## src/rtl/mbist_scheduler_if.sv

```systemverilog
// Scheduler bus: SoC test-controller handshake plus the per-engine BIST signals.
// master = scheduler side, slave = controller/engine side.
interface mbist_scheduler_if #(
  parameter int NUM_MEMS    = 4,
  parameter int FAULT_CNT_W = 4
);
  localparam int IDX_W = (NUM_MEMS > 1) ? $clog2(NUM_MEMS) : 1;
  localparam int TOT_W = FAULT_CNT_W + $clog2(NUM_MEMS) + 1;

  logic                            start;
  logic [NUM_MEMS-1:0]             mem_en;
  logic [NUM_MEMS-1:0]             eng_rst_n;
  logic [NUM_MEMS-1:0]             eng_done;
  logic [NUM_MEMS-1:0]             eng_fail;
  logic [NUM_MEMS*FAULT_CNT_W-1:0] eng_fault_count;
  logic                            busy;
  logic                            done;
  logic                            fail;
  logic [NUM_MEMS-1:0]             fail_map;
  logic [NUM_MEMS-1:0]             timeout_map;
  logic [TOT_W-1:0]                total_faults;
  logic [IDX_W-1:0]                cur_mem;

  modport master (
    input  start, mem_en, eng_done, eng_fail, eng_fault_count,
    output eng_rst_n, busy, done, fail, fail_map, timeout_map, total_faults, cur_mem
  );

  modport slave (
    output start, mem_en, eng_done, eng_fail, eng_fault_count,
    input  eng_rst_n, busy, done, fail, fail_map, timeout_map, total_faults, cur_mem
  );
endinterface

```

## src/rtl/mbist_scheduler.sv

```systemverilog
// MBIST scheduler: releases one BIST engine at a time from reset, waits for its
// done (bounded by a timeout), captures fail flag and fault count, and
// aggregates the results for the SoC test controller.
module mbist_scheduler #(
  parameter int NUM_MEMS         = 4,
  parameter int FAULT_CNT_W      = 4,
  parameter int RST_PULSE_CYCLES = 2,
  parameter int TIMEOUT_CYCLES   = 1024
) (
  input  logic              clk,
  input  logic              rst_n,
  mbist_scheduler_if.master bus
);

  localparam int IDX_W   = (NUM_MEMS > 1) ? $clog2(NUM_MEMS) : 1;
  localparam int TOT_W   = FAULT_CNT_W + $clog2(NUM_MEMS) + 1;
  localparam int PULSE_W = (RST_PULSE_CYCLES > 1) ? $clog2(RST_PULSE_CYCLES) : 1;
  localparam int TMR_W   = $clog2(TIMEOUT_CYCLES);

  localparam logic [IDX_W-1:0]   LAST_IDX   = IDX_W'(NUM_MEMS - 1);
  localparam logic [PULSE_W-1:0] PULSE_LAST = PULSE_W'(RST_PULSE_CYCLES - 1);
  localparam logic [TMR_W-1:0]   TMR_LAST   = TMR_W'(TIMEOUT_CYCLES - 1);

  typedef enum logic [2:0] {
    S_IDLE,
    S_SELECT,
    S_RST_ENG,
    S_RUN,
    S_CAPTURE,
    S_NEXT,
    S_FINISH
  } state_t;

  state_t               state_q, state_d;
  logic [IDX_W-1:0]     cur_mem_q, cur_mem_d;
  logic [PULSE_W-1:0]   pulse_q, pulse_d;
  logic [TMR_W-1:0]     timer_q, timer_d;
  logic [NUM_MEMS-1:0]  eng_rst_n_q, eng_rst_n_d;
  logic                 busy_q, busy_d;
  logic                 done_q, done_d;
  logic                 fail_q, fail_d;
  logic [NUM_MEMS-1:0]  fail_map_q, fail_map_d;
  logic [NUM_MEMS-1:0]  timeout_map_q, timeout_map_d;
  logic [TOT_W-1:0]     total_q, total_d;

  logic                   sel_done;
  logic                   sel_fail;
  logic [FAULT_CNT_W-1:0] sel_count;

  // Selected engine's status; all other engines are ignored.
  always_comb begin
    sel_done  = bus.eng_done[cur_mem_q];
    sel_fail  = bus.eng_fail[cur_mem_q];
    sel_count = '0;
    for (int i = 0; i < NUM_MEMS; i++) begin
      if (cur_mem_q == IDX_W'(i)) begin
        sel_count = bus.eng_fault_count[i*FAULT_CNT_W +: FAULT_CNT_W];
      end
    end
  end

  // Next-state and next-output logic for the scheduling FSM.
  always_comb begin
    // NOTE: every variable gets a default first so no path through the
    // case statement leaves one unassigned, which would infer a latch.
    state_d       = state_q;
    cur_mem_d     = cur_mem_q;
    pulse_d       = pulse_q;
    timer_d       = timer_q;
    busy_d        = busy_q;
    done_d        = done_q;
    fail_d        = fail_q;
    fail_map_d    = fail_map_q;
    timeout_map_d = timeout_map_q;
    total_d       = total_q;

    unique case (state_q)
      S_IDLE, S_FINISH: begin
        if (bus.start) begin
          cur_mem_d     = '0;
          fail_map_d    = '0;
          timeout_map_d = '0;
          total_d       = '0;
          fail_d        = 1'b0;
          if (bus.mem_en == '0) begin
            // Nothing to test: complete immediately with a clean result.
            state_d = S_FINISH;
            busy_d  = 1'b0;
            done_d  = 1'b1;
          end else begin
            state_d = S_SELECT;
            busy_d  = 1'b1;
            done_d  = 1'b0;
          end
        end
      end

      S_SELECT: begin
        if (bus.mem_en[cur_mem_q]) begin
          pulse_d = '0;
          state_d = S_RST_ENG;
        end else if (cur_mem_q == LAST_IDX) begin
          state_d = S_FINISH;
        end else begin
          cur_mem_d = cur_mem_q + IDX_W'(1);
        end
      end

      S_RST_ENG: begin
        if (pulse_q == PULSE_LAST) begin
          timer_d = '0;
          state_d = S_RUN;
        end else begin
          pulse_d = pulse_q + PULSE_W'(1);
        end
      end

      S_RUN: begin
        timer_d = timer_q + TMR_W'(1);
        // An engine finishing on the last allowed cycle is not a timeout.
        if (sel_done) begin
          state_d = S_CAPTURE;
        end else if (timer_q == TMR_LAST) begin
          timeout_map_d[cur_mem_q] = 1'b1;
          fail_map_d[cur_mem_q]    = 1'b1;
          state_d                  = S_NEXT;
        end
      end

      S_CAPTURE: begin
        fail_map_d[cur_mem_q] = sel_fail;
        total_d               = total_q + TOT_W'(sel_count);
        state_d               = S_NEXT;
      end

      S_NEXT: begin
        if (cur_mem_q == LAST_IDX) begin
          state_d = S_FINISH;
        end else begin
          cur_mem_d = cur_mem_q + IDX_W'(1);
          state_d   = S_SELECT;
        end
      end

      default: state_d = S_IDLE;
    endcase

    // Entering FINISH from a schedule publishes the aggregate result.
    if (state_d == S_FINISH && state_q != S_FINISH) begin
      busy_d = 1'b0;
      done_d = 1'b1;
      fail_d = |fail_map_d;
    end
  end

  // Engine reset is decoded from the next state so exactly one engine is out
  // of reset in RUN/CAPTURE and it drops back the same edge NEXT is entered.
  always_comb begin
    eng_rst_n_d = '0;
    if (state_d == S_RUN || state_d == S_CAPTURE) begin
      eng_rst_n_d[cur_mem_d] = 1'b1;
    end
  end

  // State and registered outputs; async reset holds every engine in reset.
  always_ff @(posedge clk or negedge rst_n) begin
    if (!rst_n) begin
      state_q       <= S_IDLE;
      cur_mem_q     <= '0;
      pulse_q       <= '0;
      timer_q       <= '0;
      eng_rst_n_q   <= '0;
      busy_q        <= 1'b0;
      done_q        <= 1'b0;
      fail_q        <= 1'b0;
      fail_map_q    <= '0;
      timeout_map_q <= '0;
      total_q       <= '0;
    end else begin
      // NOTE: non-blocking assignments so every register samples the values
      // from before this edge, independent of statement order.
      state_q       <= state_d;
      cur_mem_q     <= cur_mem_d;
      pulse_q       <= pulse_d;
      timer_q       <= timer_d;
      eng_rst_n_q   <= eng_rst_n_d;
      busy_q        <= busy_d;
      done_q        <= done_d;
      fail_q        <= fail_d;
      fail_map_q    <= fail_map_d;
      timeout_map_q <= timeout_map_d;
      total_q       <= total_d;
    end
  end

  assign bus.eng_rst_n    = eng_rst_n_q;
  assign bus.busy         = busy_q;
  assign bus.done         = done_q;
  assign bus.fail         = fail_q;
  assign bus.fail_map     = fail_map_q;
  assign bus.timeout_map  = timeout_map_q;
  assign bus.total_faults = total_q;
  assign bus.cur_mem      = cur_mem_q;

endmodule

```

## src/flat_wrapper.sv

```systemverilog
// flat-port wrapper written by rule: the top's interface ports become plain ports
module mbist_scheduler_flat 
#(
  parameter int NUM_MEMS         = 4,
  parameter int FAULT_CNT_W      = 4,
  parameter int RST_PULSE_CYCLES = 2,
  parameter int TIMEOUT_CYCLES   = 1024
)
  (clk, rst_n, bus_start, bus_mem_en, bus_eng_done, bus_eng_fail, bus_eng_fault_count, bus_eng_rst_n, bus_busy, bus_done, bus_fail, bus_fail_map, bus_timeout_map, bus_total_faults, bus_cur_mem);
  mbist_scheduler_if #(.NUM_MEMS(NUM_MEMS), .FAULT_CNT_W(FAULT_CNT_W)) bus_i ();
  input  logic clk;
  input  logic rst_n;
  input wire logic [$bits(bus_i.start)-1:0] bus_start;
  input wire logic [$bits(bus_i.mem_en)-1:0] bus_mem_en;
  input wire logic [$bits(bus_i.eng_done)-1:0] bus_eng_done;
  input wire logic [$bits(bus_i.eng_fail)-1:0] bus_eng_fail;
  input wire logic [$bits(bus_i.eng_fault_count)-1:0] bus_eng_fault_count;
  output wire logic [$bits(bus_i.eng_rst_n)-1:0] bus_eng_rst_n;
  output wire logic [$bits(bus_i.busy)-1:0] bus_busy;
  output wire logic [$bits(bus_i.done)-1:0] bus_done;
  output wire logic [$bits(bus_i.fail)-1:0] bus_fail;
  output wire logic [$bits(bus_i.fail_map)-1:0] bus_fail_map;
  output wire logic [$bits(bus_i.timeout_map)-1:0] bus_timeout_map;
  output wire logic [$bits(bus_i.total_faults)-1:0] bus_total_faults;
  output wire logic [$bits(bus_i.cur_mem)-1:0] bus_cur_mem;
  assign bus_i.start = bus_start;
  assign bus_i.mem_en = bus_mem_en;
  assign bus_i.eng_done = bus_eng_done;
  assign bus_i.eng_fail = bus_eng_fail;
  assign bus_i.eng_fault_count = bus_eng_fault_count;
  assign bus_eng_rst_n = bus_i.eng_rst_n;
  assign bus_busy = bus_i.busy;
  assign bus_done = bus_i.done;
  assign bus_fail = bus_i.fail;
  assign bus_fail_map = bus_i.fail_map;
  assign bus_timeout_map = bus_i.timeout_map;
  assign bus_total_faults = bus_i.total_faults;
  assign bus_cur_mem = bus_i.cur_mem;
  mbist_scheduler #(.NUM_MEMS(NUM_MEMS), .FAULT_CNT_W(FAULT_CNT_W), .RST_PULSE_CYCLES(RST_PULSE_CYCLES), .TIMEOUT_CYCLES(TIMEOUT_CYCLES)) u_core (.clk(clk), .rst_n(rst_n), .bus(bus_i));
endmodule
```

## config.mk

```make
export PLATFORM = ihp-sg13g2
export DESIGN_NAME = mbist_scheduler_flat
export DESIGN_NICKNAME = d
export VERILOG_FILES = /design/src/rtl/mbist_scheduler_if.sv /design/src/rtl/mbist_scheduler.sv /design/src/flat_wrapper.sv
export SDC_FILE = /design/constraint.sdc
export NUM_CORES = 1
export LEC_CHECK = 0
export BUFFER_PORTS_ARGS = -buffer_cell sg13g2_buf_4
export CORE_UTILIZATION = 50
export CTS_CLUSTER_DIAMETER = 200
export DETAILED_ROUTE_END_ITERATION = 12
export GPL_TIMING_DRIVEN = 0
export PLACE_DENSITY_LB_ADDON = 0.15
export SYNTH_ARGS = -nofsm -noshare
export SYNTH_HDL_FRONTEND = slang
export SYNTH_SLANG_ARGS = --single-unit
export TNS_END_PERCENT = 30
```

## constraint.sdc

```tcl
create_clock -name clk -period 1.75 [get_ports clk]
set_input_delay 0.175 -clock clk [delete_from_list [all_inputs] [get_ports clk]]
set_output_delay 0.175 -clock clk [all_outputs]
set_load 0.03 [all_outputs]
```

==> results.py <==
metrics = {
    "status": {
        "outcome": "finished clean",
    },
    "die": {
        "fp.dieW_um": 128,
        "die_y_um": 128,
        "start_util_pct": 51.3,
        "row_count": 24,
        "nWellTaps": 0,
        "pin_count": 55,
        "dieArea_um2": 16300,
        "core_um2": 8360,
    },
    "power_and_ir_drop": {
        "cellPowerDensity_nw_per_um2": 675,
        "p_switching_mw": 1.25,
        "power_leakage_nw": 217,
        "power.internal_mw": 2.39,
        "switching_share_pct": 34.3,
        "power.total_mw": 3.64,
        "pwr-share-seq_pct": 45.2,
        "vdd_ir_drop_max_v": 0.00501,
        "power_frac_clock_pct": 10.9,
        "p_comb_share_pct": 43.9,
    },
    "setup_path": {
        "path_class": "reg2reg",
        "worstPathMaxFanout": 8,
        "start_kind": "flip-flop",
        "path_buf_inv": 3,
        "path_cells": "buf_8 > buf_2 > mux4_1 > inv_1 > o21ai_1 > nand4_1 > nand3_1 > nand4_1 > mux2_1",
        "cpLargestDelayFamily": "simple AND/OR/NAND/NOR gates",
        "slowest_stage": "mux4_1",
        "cp-end-kind": "flip-flop",
        "cp.arrival_ps": 1720,
        "critPathMaxStageDelay_ps": 250,
        "worstPathRequired_ps": 1860,
        "crit_top_cell": "nand4_1",
    },
    "routing": {
        "vias": 2322,
        "dr.pass1.iters": 4,
        "dr.first_iter.drc_count": 173,
        "drc": 0,
        "wl_per_cell_um": 25.3,
        "viasPerCell": 6.23,
        "drtAntennaViolNets": 0,
        "wirelength_mm": 9.42,
    },
    "sta": {
        "period_share_pct": 92.2,
        "max_slew_margin_pct": 77.9,
        "finalSetupTns_ps": 0,
        "rsz0062_at_grt": "no",
        "finalSetupViolations": 0,
        "drv_slew": 0,
        "fmaxAchievable_mhz": 620,
        "worstMarginPinSlew_ps": 553,
        "skew_ps": 6.65,
        "final_hold_viol_count": 0,
        "drv_fanout": 0,
        "period_minus_slack_ps": 1610,
    },
    "clock_network": {
        "cts_num_sinks": 38,
        "numCtsBuffers": 9,
        "htreeDepth": 3,
        "clockRootBuffer": "buf_4",
        "postCtsHoldBufs": 0,
        "tritoncts": "done",
        "cts_buffer_depth": 2,
        "clk_latency_ps": 230,
        "clk_pin_slew_worst_paths_ps": 40,
    },
    "finish": {
        "nNetsFinal": 404,
        "antennaDiodeCount": 0,
        "drive_above_1_share_pct": 19.0,
        "fill_cells": 453,
        "multi_input_area_um2": 2170,
        "synthToLayoutAreaGrowth_pct": 25.5,
        "seq_area_um2": 1860,
        "fin_cells": 373,
    },
    "logic_synthesis": {
        "synth.area.top_cells": "dfrbpq_1 (43%), o21ai_1 (8.2%), nand2_1 (5.2%), a21oi_1 (4.9%), nor2_1 (4.7%)",
        "synth_warnings": 1,
        "synth_seq_area_share_pct": 43.4,
        "ys_ff_latch": 38,
        "synthCells": 286,
        "synth_top_area_share_pct": 43.4,
        "synth_nets": 317,
        "syn_area_um2": 4290,
        "synth_top_area_cell": "dfrbpq_1",
        "synth.avg_cell_area_um2": 15.0,
        "yosysUniqueCellTypes": 30,
    },
    "placement": {
        "routabilityCongestion": 0.497,
        "dp_hpwl_mm": 7.34,
        "dp.cells": 355,
        "portBuffers": 54,
    },
    "global_routing": {
        "grt_pass1_vias": 2309,
        "grt_first_pass_wirelength_mm": 14.8,
        "grtUsageTotal_pct": 8.25,
        "grt_max_degree": 9,
        "antenna_found_initial": 0,
        "grt-ovfl-total": 0,
    },
    "hold_path": {
        "hp-class": "in2reg",
    },
    "job": {
        "max_cap_viol_count": 0,
    },
}
## power groups by stage
stage	clock network [mW]	registers (mW)	logic (mW)
2_1_floorplan	0	1.76	0.913
3_3_place_gp	0	1.65	1.49
3_5_place_dp	0	1.66	1.55
4_1_cts	0.408	1.64	1.56
5_1_grt	0.443	1.67	1.75
6_report	0.397	1.64	1.60
## final timing paths
check                                     startpoint                          to  slack (ps)  cells after the start
max reg2reg                    u_core.bus.cur_mem[1]  u_core.bus.total_faults[6]         140                      9
max                            u_core.bus.cur_mem[1]  u_core.bus.total_faults[6]         140                      9
min reg2reg                u_core.bus.timeout_map[0]   u_core.bus.timeout_map[0]         290                      2
min                                  bus_eng_fail[1]      u_core.bus.fail_map[1]         160                      3
max in group asynchronous                      rst_n     u_core.bus.eng_rst_n[3]         890                      4
min in group asynchronous                      rst_n  u_core.bus.total_faults[1]         310                      2
## cell families after synthesis
logic type	share of synthesized area [%]
AO/OA/AOI/OAI	17.1
XOR/XNOR	1.35
buffers and inverters	6.17
flip-flops	43.4
multiplexers	6.60
AND/OR/NAND/NOR	25.4
## state kept, by name, indices dropped and copies added (netlist names), 2 cells and up
name,count
u_core.state_q,3
u_core.bus.fail_map,4
u_core.bus.timeout_map,4
u_core.bus.total_faults,7
u_core.bus.cur_mem,2
u_core.timer_q,10
u_core.bus.eng_rst_n,4
## synthesized netlist by cell type, drive strengths merged
cell type	instances
a21o	5
a21oi	23
a221oi	3
a22oi	6
and2	5
and3	1
and4	3
buf	12
dfrbpq	38
inv	22
mux2	5
mux4	5
nand2	31
nand2b	6
nand3	22
nand3b	6
nand4	7
nor2	28
nor2b	4
nor3	3
nor4	6
o21ai	39
or2	1
or4	1
xnor2	2
xor2	2
## per-stage QoR
stage	utilization [%]	worst slack, ps	hold WS (ps)	cell area [µm²]
2_1_floorplan	-	286	268	4290
3_3_place_gp	60.7	208	281	5070
3_5_place_dp	62.0	41.1	283	5180
4_1_cts	63.7	9.60	147	5330
5_1_grt	64.4	6.20	158	5380
6_report	64.4	137	158	5380
## per-layer routing
metal   global-route usage (%)  wire (µm)  vias up
Metal4                   0.294        292        0
Metal3                    13.0       4300       58
Metal5                       0          0        -
Metal2                    20.7       4830     1044
Metal1                       -          -     1220
## worst register-to-register path, stage by stage (launching register included)
cell	delay, ps
dfrbpq_1	200
buf_8	90
buf_2	140
mux4_1	250
inv_1	80
o21ai_1	140
nand4_1	140
nand3_1	120
nand4_1	180
mux2_1	170
## repair_timing
item / 4_1_cts / 5_1_grt
setup endpoints to repair: 0 / 10
gates resized for setup: 0 / 3
setup buffers: 0 / 7
## layout by cell type, fill, tap and decap left out
cell type,count
buf_4,63
or2_1,1
a21o_1,5
nand2_1,31
xor2_1,2
a21oi_1,23
mux4_1,5
nor3_1,3
buf_8,1
mux2_1,4
buf_2,4
nand2b_1,6
a22oi_1,6
buf_16,1
buf_1,28
and3_1,1
mux2_2,1
nor2_1,27
o21ai_1,39
nand3b_1,6
nor2b_1,4
a221oi_1,3
dfrbpq_1,38
nand3_1,22
or4_1,1
and2_1,5
inv_1,24
and4_1,3
nor4_1,6
xnor2_1,2
nand4_1,7
nor2_2,1
## layout make-up
type,count,share of cell area (%)
inverters,22,2.22
clock buffers,9,2.43
flip-flops and latches,38,34.6
multi-input cells,214,40.3
plain buffers,12,2.70
clock inverters,2,0.202
repair buffers,76,17.6
Power figures use the tool's default switching activity.
